## src/rtl/reset_sequencer.sv

```systemverilog
// PLL-lock driven reset sequencer: synchronizes isLocked, qualifies a stable lock,
// holds the core in reset for a fixed window, then releases it; counts lock losses.
module reset_sequencer #(
   parameter int SYNC_STAGES        = 2,
   parameter int LOCK_STABLE_CYCLES = 1024,
   parameter int RESET_HOLD_CYCLES  = 16
) (
   input  logic       clk,
   input  logic       resetN,
   input  logic       isLocked,
   input  logic       softReset,
   output logic       coreReset,
   output logic       coreResetN,
   output logic       isReady,
   output logic [7:0] lockLossCount,
   // Debug view of the FSM: 0=WAIT_LOCK, 1=STABILIZE, 2=HOLD_RESET, 3=RUN.
   output logic [1:0] state_dbg
);

   localparam int MAX_CYCLES = (LOCK_STABLE_CYCLES > RESET_HOLD_CYCLES) ?
                               LOCK_STABLE_CYCLES : RESET_HOLD_CYCLES;
   localparam int CNT_W      = $clog2(MAX_CYCLES + 1);

   localparam logic [CNT_W-1:0] STAB_LAST = CNT_W'(LOCK_STABLE_CYCLES - 1);
   localparam logic [CNT_W-1:0] HOLD_LAST = CNT_W'(RESET_HOLD_CYCLES - 1);
   localparam logic [CNT_W-1:0] CNT_LIMIT = CNT_W'(MAX_CYCLES);

   typedef enum logic [1:0] {
      WAIT_LOCK  = 2'd0,
      STABILIZE  = 2'd1,
      HOLD_RESET = 2'd2,
      RUN        = 2'd3
   } state_e;

   state_e                 state_q, state_d;
   logic [CNT_W-1:0]       cnt_q, cnt_d;
   logic [SYNC_STAGES-1:0] sync_q, sync_d;
   logic [7:0]             loss_cnt_q, loss_cnt_d;
   logic                   core_reset_q, core_reset_d;
   logic                   core_reset_n_q, core_reset_n_d;
   logic                   is_ready_q, is_ready_d;
   logic                   lock_sync;
   logic                   lock_lost;

   // Only the first flop of this chain ever sees the asynchronous isLocked.
   assign lock_sync = sync_q[SYNC_STAGES-1];

   always_comb begin
      sync_d    = {sync_q[SYNC_STAGES-2:0], isLocked};
      state_d   = state_q;
      cnt_d     = cnt_q;
      lock_lost = 1'b0;

      // Lock loss is tested first in every locked state so it wins over
      // counter completion and over softReset.
      case (state_q)
         WAIT_LOCK: begin
            if (lock_sync) begin
               state_d = STABILIZE;
               cnt_d   = '0;
            end
         end
         STABILIZE: begin
            if (!lock_sync) begin
               state_d   = WAIT_LOCK;
               lock_lost = 1'b1;
            end else if (cnt_q == STAB_LAST) begin
               state_d = HOLD_RESET;
               cnt_d   = '0;
            end else begin
               cnt_d = cnt_q + 1'b1;
            end
         end
         HOLD_RESET: begin
            if (!lock_sync) begin
               state_d   = WAIT_LOCK;
               lock_lost = 1'b1;
            end else if (cnt_q == HOLD_LAST) begin
               state_d = RUN;
               cnt_d   = '0;
            end else begin
               cnt_d = cnt_q + 1'b1;
            end
         end
         RUN: begin
            if (!lock_sync) begin
               state_d   = WAIT_LOCK;
               lock_lost = 1'b1;
            end else if (softReset) begin
               state_d = HOLD_RESET;
               cnt_d   = '0;
            end
         end
         default: begin
            state_d = WAIT_LOCK;
            cnt_d   = '0;
         end
      endcase

      loss_cnt_d = loss_cnt_q;
      if (lock_lost && (loss_cnt_q != 8'hFF)) begin
         loss_cnt_d = loss_cnt_q + 8'd1;
      end

      // Outputs follow the next state so they move on the same edge as state_q.
      core_reset_d   = (state_d != RUN);
      core_reset_n_d = (state_d == RUN);
      is_ready_d     = (state_d == RUN);
   end

   always_ff @(posedge clk) begin
      if (!resetN) begin
         sync_q         <= '0;
         state_q        <= WAIT_LOCK;
         cnt_q          <= '0;
         loss_cnt_q     <= '0;
         core_reset_q   <= 1'b1;
         core_reset_n_q <= 1'b0;
         is_ready_q     <= 1'b0;
      end else begin
         sync_q         <= sync_d;
         state_q        <= state_d;
         cnt_q          <= cnt_d;
         loss_cnt_q     <= loss_cnt_d;
         core_reset_q   <= core_reset_d;
         core_reset_n_q <= core_reset_n_d;
         is_ready_q     <= is_ready_d;
      end
   end

   assign coreReset     = core_reset_q;
   assign coreResetN    = core_reset_n_q;
   assign isReady       = is_ready_q;
   assign lockLossCount = loss_cnt_q;
   assign state_dbg     = state_q;

   a_reset_pair : assert property (@(posedge clk) disable iff (!resetN)
      coreResetN == !coreReset);
   a_ready_run : assert property (@(posedge clk) disable iff (!resetN)
      isReady == (state_q == RUN));
   a_cnt_range : assert property (@(posedge clk) disable iff (!resetN)
      cnt_q < CNT_LIMIT);

endmodule

```

## config.mk

```make
export PLATFORM = ihp-sg13g2
export DESIGN_NAME = reset_sequencer
export DESIGN_NICKNAME = d
export VERILOG_FILES = /design/src/rtl/reset_sequencer.sv
export SDC_FILE = /design/constraint.sdc
export NUM_CORES = 1
export LEC_CHECK = 0
export BUFFER_PORTS_ARGS = -buffer_cell sg13g2_buf_4
export CORE_MARGIN = 22
export CORE_UTILIZATION = 57
export DETAILED_ROUTE_END_ITERATION = 8
export PLACE_DENSITY = 0.89
export SLEW_MARGIN = 20
export SYNTH_ARGS = -nofsm -noshare
export SYNTH_HDL_FRONTEND = slang
export SYNTH_SLANG_ARGS = --single-unit
```

## constraint.sdc

```tcl
create_clock -name clk -period 1.28 [get_ports clk]
set_input_delay 0.384 -clock clk [delete_from_list [all_inputs] [get_ports clk]]
set_output_delay 0.384 -clock clk [all_outputs]
set_load 0.005 [all_outputs]
```

==> metrics.csv, run 1 <==
stage,metric,value,unit
synthesis,ys_warn_count,1,
worst_setup_path,slowest_stage,dfrbpq_1,
sta,fin_crit_sh,86.3,%
worst_hold_path,hold_class,reg2reg,
cells_and_area,drive_gt1_share,13.0,%
worst_setup_path,crit_path_end_kind,flip-flop,
sta,worstMarginPinSlew,0.263,ns
grt,grt_pass1_wl,7030,µm
floorplan,coreArea,3890,µm²
worst_setup_path,startpoint_type,flip-flop,
grt,grt_max_degree,9,
floorplan,die_w,109,µm
place,gp_congestion,0.511,
floorplan,die_y,109,µm
synthesis,netlist_instances,146,
status,status,completed,
cts,clock_latency,0.21,ns
worst_setup_path,crit_fanout,6,
sta,fanout_violations,0,
floorplan,placementRows,16,
route,routed_via_density,5.83,
synthesis,ys_seq_area_share,51.3,%
synthesis,syn_area,2390,µm²
sta,fin_crit,1.10,ns
job,cap_violations,0,
synthesis,ys_ff_latch,25,
cts,hold_buffers,0,
cells_and_area,nNetsFinal,196,
grt,antenna_found_initial,0,
cells_and_area,n_antenna_cell,0,
route,totalWireLength,4060,µm
cts,cts-resized-gates,0,
pwr,p_per_area,475,nW/µm²
grt,grt_use_total,5.20,%
worst_setup_path,critPathKind,reg2reg,
worst_setup_path,r2r_slack,0.18,ns
pwr,seqPwrFrac,77.9,%
synthesis,synthDistinctLibCells,28,
route,drt_iter0_markers,105,
sta,hold_viol,0,
floorplan,initial_core_util,61.4,%
cts,clock_sinks,25,
route,vias,1126,
route,postRouteAntennaNets,0,
cts,cts_setup_buffers,0,
cts,clockBufferDepth,2,
sta,relSlewSlack,89.5,%
cells_and_area,mostFrequentLayoutCells,"dfrbpq_1 (25), tiehi (25), buf_4 (16)",
sta,final_max_slew_viol_count,0,
route,post_drt_wl_per_cell,21.0,µm
route,drc,0,
place,numPortBuffers,16,
cts,tritoncts,done,
pwr,ir_drop,0.00549,V
cts,path_clk_slew,0.08,ns
place,hpwlAfterDp,3090,µm
cts,clockRootBuffer,buf_2,
cts,htreeDepth,2,
floorplan,dieArea,11800,µm²
worst_setup_path,slowest_delay,0.26,ns
cells_and_area,area_growth,19.1,%
synthesis,synth.largest_area_cell,dfrbpq_1,
worst_setup_path,crit_chain,and4_2 -> nand4_1 -> o21ai_1 -> and2_1,
synthesis,postSynthAreaPerCell,16.4,µm²
synthesis,synth_area_leaders,"dfrbpq_1 (51%), a21oi_1 (4.2%), nand3b_1 (3.7%)",
grt,first_global_vias,1156,
sta,max_freq,906,MHz
floorplan,taps,0,
pwr,power_switching_share,15.2,%
route,drt_pass1_iterations,4,
sta,setup_viol,0,
cts,numCtsBuffers,5,
grt,overflow,0,
sta,skew,0.00767,ns
pwr,combPwrFrac,3.0,%
synthesis,synth_top_cell_area_share,51.3,%
pwr,power_switching,205,µW
cells_and_area,postLayoutCoreUtil,73.1,%
worst_setup_path,cp.required,1.38,ns
worst_setup_path,arrival,1.20,ns
pwr,intPower,1.15,mW
sta,rsz0062_at_grt,no,
sta,fin_tns_setup,0,ns
floorplan,ios,17,
pwr,p_clk_share,19.2,%
pwr,cellLeakagePower,76.1,nW
-- critical path: cells and delay by family (launching register included) --
family           cells  cell delay [ns]
AND/OR/NAND/NOR      3             0.56
flip-flops           1             0.26
AO/OA/AOI/OAI        1             0.18
-- routing by layer --
| metal | wire (µm) | part of all wire [%] | track usage (%) |
|---|---|---|---|
| Metal2 | 2200 | 54 | 14.1 |
| Metal3 | 1700 | 42 | 7.58 |
| Metal4 | 162 | 4.0 | 0 |
| Metal5 | 0 | 0 | 0 |
-- power by group through the flow --
stage | clock network [mW] | registers [mW] | logic (mW)
after floorplan | 0 | 1.08 | 0.0255
after global placement | 0 | 1.08 | 0.0376
after detailed placement | 0 | 1.08 | 0.0384
after CTS | 0.263 | 1.05 | 0.0388
after global routing | 0.298 | 1.05 | 0.0462
final | 0.259 | 1.05 | 0.0404
-- cell usage after synthesis --
library cell and instances:
tiehi 1, nor2_2 1, and4_1 3, dfrbpq_1 25, nor2_1 9, and4_2 1
xnor2_1 1, buf_2 2, a21oi_1 11, nand2b_1 4, o21ai_1 8, nor3_1 7
mux2_1 1, xor2_1 3, or4_1 3, nor2b_1 2, and2_1 7, buf_1 4
nand2_1 12, nand3b_1 7, nand4_1 6, inv_1 11, nor4_2 2, and3_1 1
a21o_1 1, or3_1 2, a22oi_1 2, nand3_1 9
-- registers in the layout (all words and copies together), names as in the netlist --
register / cells
state_dbg: 2
sync_q: 2
coreReset: 1
cnt_q: 11
isReady: 1
lockLossCount: 8
-- worst paths after layout --
kind              from  depth (start not counted)           end
max           cnt_q[2]                          4  state_dbg[1]
min          sync_q[0]                          1     sync_q[1]
max reg2reg   cnt_q[2]                          4  state_dbg[1]
min reg2reg  sync_q[0]                          1     sync_q[1]
-- area by class of cell --
| type | count | area [µm²] |
|---|---|---|
| Sequential cell | 25 | 1220 |
| Inverter | 11 | 59.9 |
| Clock buffer | 5 | 45.4 |
| Tie cell | 25 | 181 |
| Timing Repair Buffer | 21 | 269 |
| Clock inverter | 3 | 16.3 |
| Fill cell | 191 | 1050 |
| Multi-Input combinational cell | 103 | 1050 |
-- per-stage QoR --
stage          worst slack [ns]  instances  power [mW]  hold slack, ns  cell area [µm²]
2_1_floorplan             0.256        170        1.10           0.249             2560
3_3_place_gp              0.146        185        1.11           0.252             2780
3_5_place_dp              0.116        185        1.12           0.257             2780
4_1_cts                   0.182        193        1.35           0.280             2840
5_1_grt                  0.0969        193        1.39           0.291             2840
6_report                  0.176        193        1.35           0.278             2840
-- kinds of logic (layout without fill, tap and decap cells) --
logic type | after synthesis | count (layout) | share of synthesized area [%]
simple gates | 76 | 76 | 32.1
flops | 25 | 25 | 51.3
compound gates | 22 | 22 | 8.66
mux | 1 | 1 | 0.760
buf+inv | 17 | 40 | 4.48
other cells | 1 | 25 | 0.304
xor+xnor | 4 | 4 | 2.43
(Power assumes the default switching activity.)
==> run 2: changes to the inputs <==
--- a/config.mk
+++ b/config.mk
@@ -7,9 +7,9 @@
 export LEC_CHECK = 0
 export BUFFER_PORTS_ARGS = -buffer_cell sg13g2_buf_4
 export CORE_MARGIN = 22
-export CORE_UTILIZATION = 57
+export CORE_UTILIZATION = 42
 export DETAILED_ROUTE_END_ITERATION = 8
-export PLACE_DENSITY = 0.89
+export PLACE_DENSITY = 0.73
 export SLEW_MARGIN = 20
 export SYNTH_ARGS = -nofsm -noshare
 export SYNTH_HDL_FRONTEND = slang
==> constraint.sdc (replaced) <==
create_clock -name clk -period 1 [get_ports clk]
set_input_delay 0.3 -clock clk [delete_from_list [all_inputs] [get_ports clk]]
set_output_delay 0.3 -clock clk [all_outputs]
set_load 0.005 [all_outputs]
==> run 2 against run 1 <==
  * Worst setup slack got worse by 0.15 ns
  * Clock power increased by 58%
  * Clock skew is 0.0052 ns lower
  * Sequential cell count is the same
  * Total power is 35% higher
  * Combinational power is 35% higher
  * Routed wire length up 1.6%
  * Sequential power grew 30%
  * Die area increased by 21%
  * Fmax increased by 13%
  * Non-clock buffer count is 20 higher
  * Final area grew 7.2%
  * Highest routed layer unchanged
==> metrics.csv, run 2 (synthesis results as in run 1) <==
stage,metric,value,unit
status,status,completed,
grt,grt_pass1_wl,6830,µm
worst_setup_path,crit_start,cnt_q[2],
worst_setup_path,crit_fanout,4,
grt,grt_use_total,4.23,%
pwr,seqPwrFrac,74.6,%
worst_setup_path,r2r_slack,0.02,ns
worst_setup_path,cp_top_family,simple AND/OR/NAND/NOR gates,
pwr,p_per_area,599,nW/µm²
worst_setup_path,slowest_delay,0.21,ns
sta,fin_crit,0.977,ns
cells_and_area,n_antenna_cell,0,
grt,antenna_found_initial,0,
sta,fanout_violations,0,
cells_and_area,mostFrequentLayoutCells,"tiehi (25), buf_4 (21), dfrbpq_1 (21)",
worst_hold_path,hold_depth,2,
place,hpwlAfterDp,3280,µm
cells_and_area,area_growth,27.7,%
worst_setup_path,endpoint,state_dbg[1],
worst_setup_path,crit_path_end_kind,flip-flop,
pwr,p_total,1.83,mW
sta,rsz0062_at_grt,yes,
sta,final_max_slew_viol_count,0,
place,gp_congestion,0.470,
cts,htreeDepth,2,
pwr,p_clk_share,22.4,%
place,place_area,2900,µm²
cells_and_area,nNetsFinal,216,
route,wl_metal3,1750,µm
sta,hold_viol,0,
grt,overflow,0,
cells_and_area,postLayoutCellArea,3050,µm²
worst_setup_path,cp.required,1.08,ns
cells_and_area,largest-register,cnt_q,
cts,clock_sinks,25,
worst_setup_path,slowest_stage,and4_2,
route,totalWireLength,4120,µm
cells_and_area,fin_cells,213,
route,post_drt_wl_per_cell,19.3,µm
route,routed_via_density,5.47,
cts,clockRootBuffer,buf_4,
pwr,cellLeakagePower,156,nW
grt,first_global_vias,1170,
floorplan,coreArea,5380,µm²
floorplan,die_y,119,µm
floorplan,ios,17,
grt,grt_max_degree,9,
sta,relSlewSlack,92.8,%
worst_setup_path,r2r-end,state_dbg[1],
cells_and_area,largest_register_ffs,11,
pwr,ir_drop,0.00247,V
sta,setup_viol,0,
cts,clock_latency,0.19,ns
worst_setup_path,r2r_cells,4,
sta,worstMarginPinSlew,0.181,ns
floorplan,dieArea,14300,µm²
cts,numCtsBuffers,5,
cts,hold_buffers,0,
route,postRouteAntennaNets,0,
pwr,power_switching,258,µW
worst_setup_path,cp.depth,4,
cts,path_clk_slew,0.05,ns
route,drc,0,
worst_setup_path,cp_num_buf_inv,0,
sta,worst_hold_slack,0.255,ns
sta,fin_crit_sh,97.7,%
floorplan,initial_core_util,44.4,%
place,placed_cells,200,
worst_hold_path,hold_class,in2reg,
sta,max_freq,1020,MHz
job,cap_violations,0,
cells_and_area,layout_commonest_cell,tiehi,
cells_and_area,fillers,309,
route,drt_iter0_markers,50,
sta,fin_tns_setup,0,ns
sta,skew,0.00249,ns
worst_setup_path,rr_startpoint,cnt_q[2],
route,drt_pass1_iterations,4,
worst_setup_path,arrival,1.05,ns
floorplan,die_w,119,µm
floorplan,taps,0,
route,wl_metal2,2290,µm
cts,clockBufferDepth,2,
cells_and_area,drive_gt1_share,17.8,%
pwr,power_switching_share,14.1,%
place,numPortBuffers,16,
pwr,intPower,1.57,mW
route,dr_wl_metal4,79,µm
floorplan,placementRows,19,
worst_setup_path,critPathKind,reg2reg,
cts,tritoncts,done,
worst_setup_path,startpoint_type,flip-flop,
pwr,combPwrFrac,3.0,%
worst_setup_path,crit_chain,and4_2 -> nand4_1 -> o21ai_1 -> and2_1,
route,vias,1165,
run 2: cell types whose count changed in the layout (fill, tap and decap cells not counted), sizes merged:
cell	delta
buf	+20
run 2: layer usage:
layer / global-route usage [%] / up-vias / part of all wire [%]
Metal3: 6.37 / 15 / 42
Metal1: - / 635 / -
Metal5: 0 / - / 0
Metal4: 0.135 / 0 / 1.9
Metal2: 11.0 / 515 / 56
run 2: power by group through the flow:
stage	Combinational, mW	Sequential, mW	Clock, mW
6_report	0.0546	1.36	0.409
4_1_cts	0.0517	1.36	0.426
5_1_grt	0.0610	1.36	0.459
3_3_place_gp	0.0507	1.38	0
3_5_place_dp	0.0513	1.38	0
2_1_floorplan	0.0326	1.38	0
run 2: how the worst min path moves through the flow:
stage                   start        end
global route         isLocked  sync_q[0]
detailed placement  sync_q[0]  sync_q[1]
CTS                  isLocked  sync_q[0]
finish               isLocked  sync_q[0]
floorplan           sync_q[0]  sync_q[1]
global placement    sync_q[0]  sync_q[1]
run 2: what timing repair did:
item / CTS / global route
endpoints found under the setup margin: 1 / 21
gates resized for setup: 0 / 9
endpoints found under the hold margin: 0 / 0
pin swaps: 1 / 6
setup buffers: 1 / 4
run 2: cell type report:
cell class | instances | area [µm²] | area share [%]
clock buffer | 5 | 72.6 | 2.38
clock inverter | 3 | 16.3 | 0.535
inverter | 11 | 59.9 | 1.96
multi-input combinational | 103 | 1070 | 34.9
sequential | 25 | 1230 | 40.4
tie | 25 | 181 | 5.95
timing repair buffer | 41 | 423 | 13.9
run 2: per-stage QoR:
step,setup slack (ns),util [%]
finish,0.0235,56.7
global route,-0.0333,56.7
CTS,0.0137,55.6
detailed placement,-0.0615,53.8
global placement,-0.0246,53.8
floorplan,0.0351,-
==> run 3: changes to the inputs <==
--- a/config.mk
+++ b/config.mk
@@ -9,8 +9,9 @@
 export CORE_MARGIN = 22
 export CORE_UTILIZATION = 42
 export DETAILED_ROUTE_END_ITERATION = 8
-export PLACE_DENSITY = 0.73
+export PLACE_DENSITY = 0.71
 export SLEW_MARGIN = 20
 export SYNTH_ARGS = -nofsm -noshare
 export SYNTH_HDL_FRONTEND = slang
 export SYNTH_SLANG_ARGS = --single-unit
+export TNS_END_PERCENT = 50
==> constraint.sdc (replaced) <==
create_clock -name clk -period 1.2 [get_ports clk]
set_input_delay 0.36 -clock clk [delete_from_list [all_inputs] [get_ports clk]]
set_output_delay 0.36 -clock clk [all_outputs]
set_load 0.005 [all_outputs]
==> run 3 against run 2 <==
  * Via count fell by 6.5%
  * Non-clock buffer count fell by 16
  * Critical endpoint unchanged
  * Combinational power fell by 21%
  * Clock skew rose by 0.0022 ns
  * Highest routed layer unchanged
  * Die area did not move
  * Sequential power fell by 17%
  * Fmax fell by 8.9%
  * Clock power fell by 18%
==> metrics.csv, run 3 (synthesis results as in run 1) <==
stage,metric,value,unit
route,postRouteAntennaNets,0,
worst_setup_path,slowest_stage,dfrbpq_1,
cts,cts-resized-gates,0,
cts,path_clk_slew,0.05,ns
worst_setup_path,cp.required,1.28,ns
sta,skew,0.00466,ns
grt,grt_pass1_wl,6380,µm
worst_setup_path,cp_top_family,simple AND/OR/NAND/NOR gates,
pwr,power_switching_share,13.6,%
floorplan,die_w,119,µm
worst_setup_path,r2r_slack,0.13,ns
job,cap_violations,0,
sta,max_freq,933,MHz
floorplan,initial_core_util,44.4,%
worst_setup_path,crit_path_end_kind,flip-flop,
sta,fin_crit_sh,89.3,%
pwr,power_switching,206,µW
cts,htreeDepth,2,
sta,rsz0062_at_grt,no,
pwr,intPower,1.30,mW
route,drt_pass1_iterations,4,
floorplan,taps,0,
grt,first_global_vias,1099,
cts,tritoncts,done,
worst_setup_path,cp.depth,4,
sta,fanout_violations,0,
worst_setup_path,crit_start,cnt_q[2],
sta,setup_viol,0,
pwr,p_clk_share,22.1,%
place,gp_congestion,0.471,
floorplan,ios,17,
cells_and_area,largest-register,cnt_q,
worst_setup_path,cp_num_buf_inv,0,
route,drt_iter0_markers,41,
cts,numCtsBuffers,5,
pwr,combPwrFrac,2.9,%
pwr,p_per_area,521,nW/µm²
route,post_drt_wl_per_cell,19.4,µm
sta,layout_setup_ws,0.128,ns
worst_hold_path,hold_class,reg2reg,
worst_hold_path,min-delay-start,sync_q[0],
cts,clock_latency,0.19,ns
floorplan,die_y,119,µm
sta,final_max_slew_viol_count,0,
floorplan,coreArea,5380,µm²
route,vias,1089,
cts,clock_sinks,25,
grt,overflow,0,
cells_and_area,area_growth,21.5,%
route,drc,0,
cts,cts_setup_buffers,0,
sta,hold_viol,0,
place,hpwlAfterDp,3000,µm
grt,grt_max_degree,8,
cts,hold_buffers,0,
worst_setup_path,crit_chain,and4_2 -> nand4_1 -> o21ai_1 -> and2_1,
worst_setup_path,slowest_delay,0.24,ns
floorplan,dieArea,14300,µm²
grt,antenna_found_initial,0,
cells_and_area,mostFrequentLayoutCells,"dfrbpq_1 (25), tiehi (25), buf_4 (21)",
worst_setup_path,crit_fanout,6,
cells_and_area,nNetsFinal,200,
pwr,seqPwrFrac,75.0,%
worst_setup_path,r2r_cells,4,
cells_and_area,postLayoutCoreUtil,53.9,%
pwr,cellLeakagePower,167,nW
sta,worstMarginPinSlew,0.273,ns
worst_setup_path,startpoint_type,flip-flop,
place,numPortBuffers,16,
cells_and_area,drive_gt1_share,12.7,%
worst_setup_path,rr_startpoint,cnt_q[2],
grt,grt_use_total,4.04,%
pwr,ir_drop,0.00434,V
cts,clockRootBuffer,buf_4,
sta,fin_crit,1.07,ns
route,routed_via_density,5.53,
worst_setup_path,endpoint,state_dbg[1],
place,preCtsSetupSlack,0.121,ns
status,status,completed,
cells_and_area,n_antenna_cell,0,
worst_setup_path,critPathKind,reg2reg,
sta,fin_tns_setup,0,ns
cts,clockBufferDepth,2,
worst_setup_path,arrival,1.15,ns
sta,relSlewSlack,89.1,%
worst_setup_path,r2r-end,state_dbg[1],
route,totalWireLength,3830,µm
cells_and_area,largest_register_ffs,11,
floorplan,placementRows,19,
run 3: worst min-delay path by stage:
stage / to / slack [ns] / cells after the start
floorplan: sync_q[1] / 0.25 / 1
global placement: sync_q[1] / 0.25 / 1
detailed placement: sync_q[1] / 0.25 / 1
CTS: sync_q[1] / 0.27 / 1
global route: sync_q[1] / 0.27 / 1
finish: sync_q[1] / 0.27 / 1
run 3: metal layers:
layer	track usage (%)	vias up	routed length, µm	share of wire, %
Metal3	6.22	8	1610	42
Metal5	0	-	0	0
Metal2	10.5	479	2190	57
Metal1	-	602	-	-
Metal4	0	0	33	0.86
run 3: cell type report:
cell class                      instances  area (µm²)
Sequential cell                        25        1220
Inverter                               11        59.9
Clock inverter                          3        16.3
Multi-Input combinational cell        103        1050
Fill cell                             305        2480
Timing Repair Buffer                   25         298
Tie cell                               25         181
Clock buffer                            5        72.6
run 3: stage by stage:
stage	cell area, µm²	power (mW)	std cells	hold slack (ns)
floorplan	2560	1.17	170	0.249
global placement	2810	1.19	189	0.252
detailed placement	2810	1.19	189	0.253
CTS	2900	1.52	197	0.267
global route	2900	1.55	197	0.269
finish	2900	1.51	197	0.265
run 3: power by group through the flow:
stage / Combinational, mW / Clock, mW / Sequential (mW)
global route: 0.0497 / 0.371 / 1.13
CTS: 0.0420 / 0.348 / 1.13
floorplan: 0.0272 / 0 / 1.15
detailed placement: 0.0418 / 0 / 1.15
finish: 0.0433 / 0.334 / 1.13
global placement: 0.0412 / 0 / 1.15
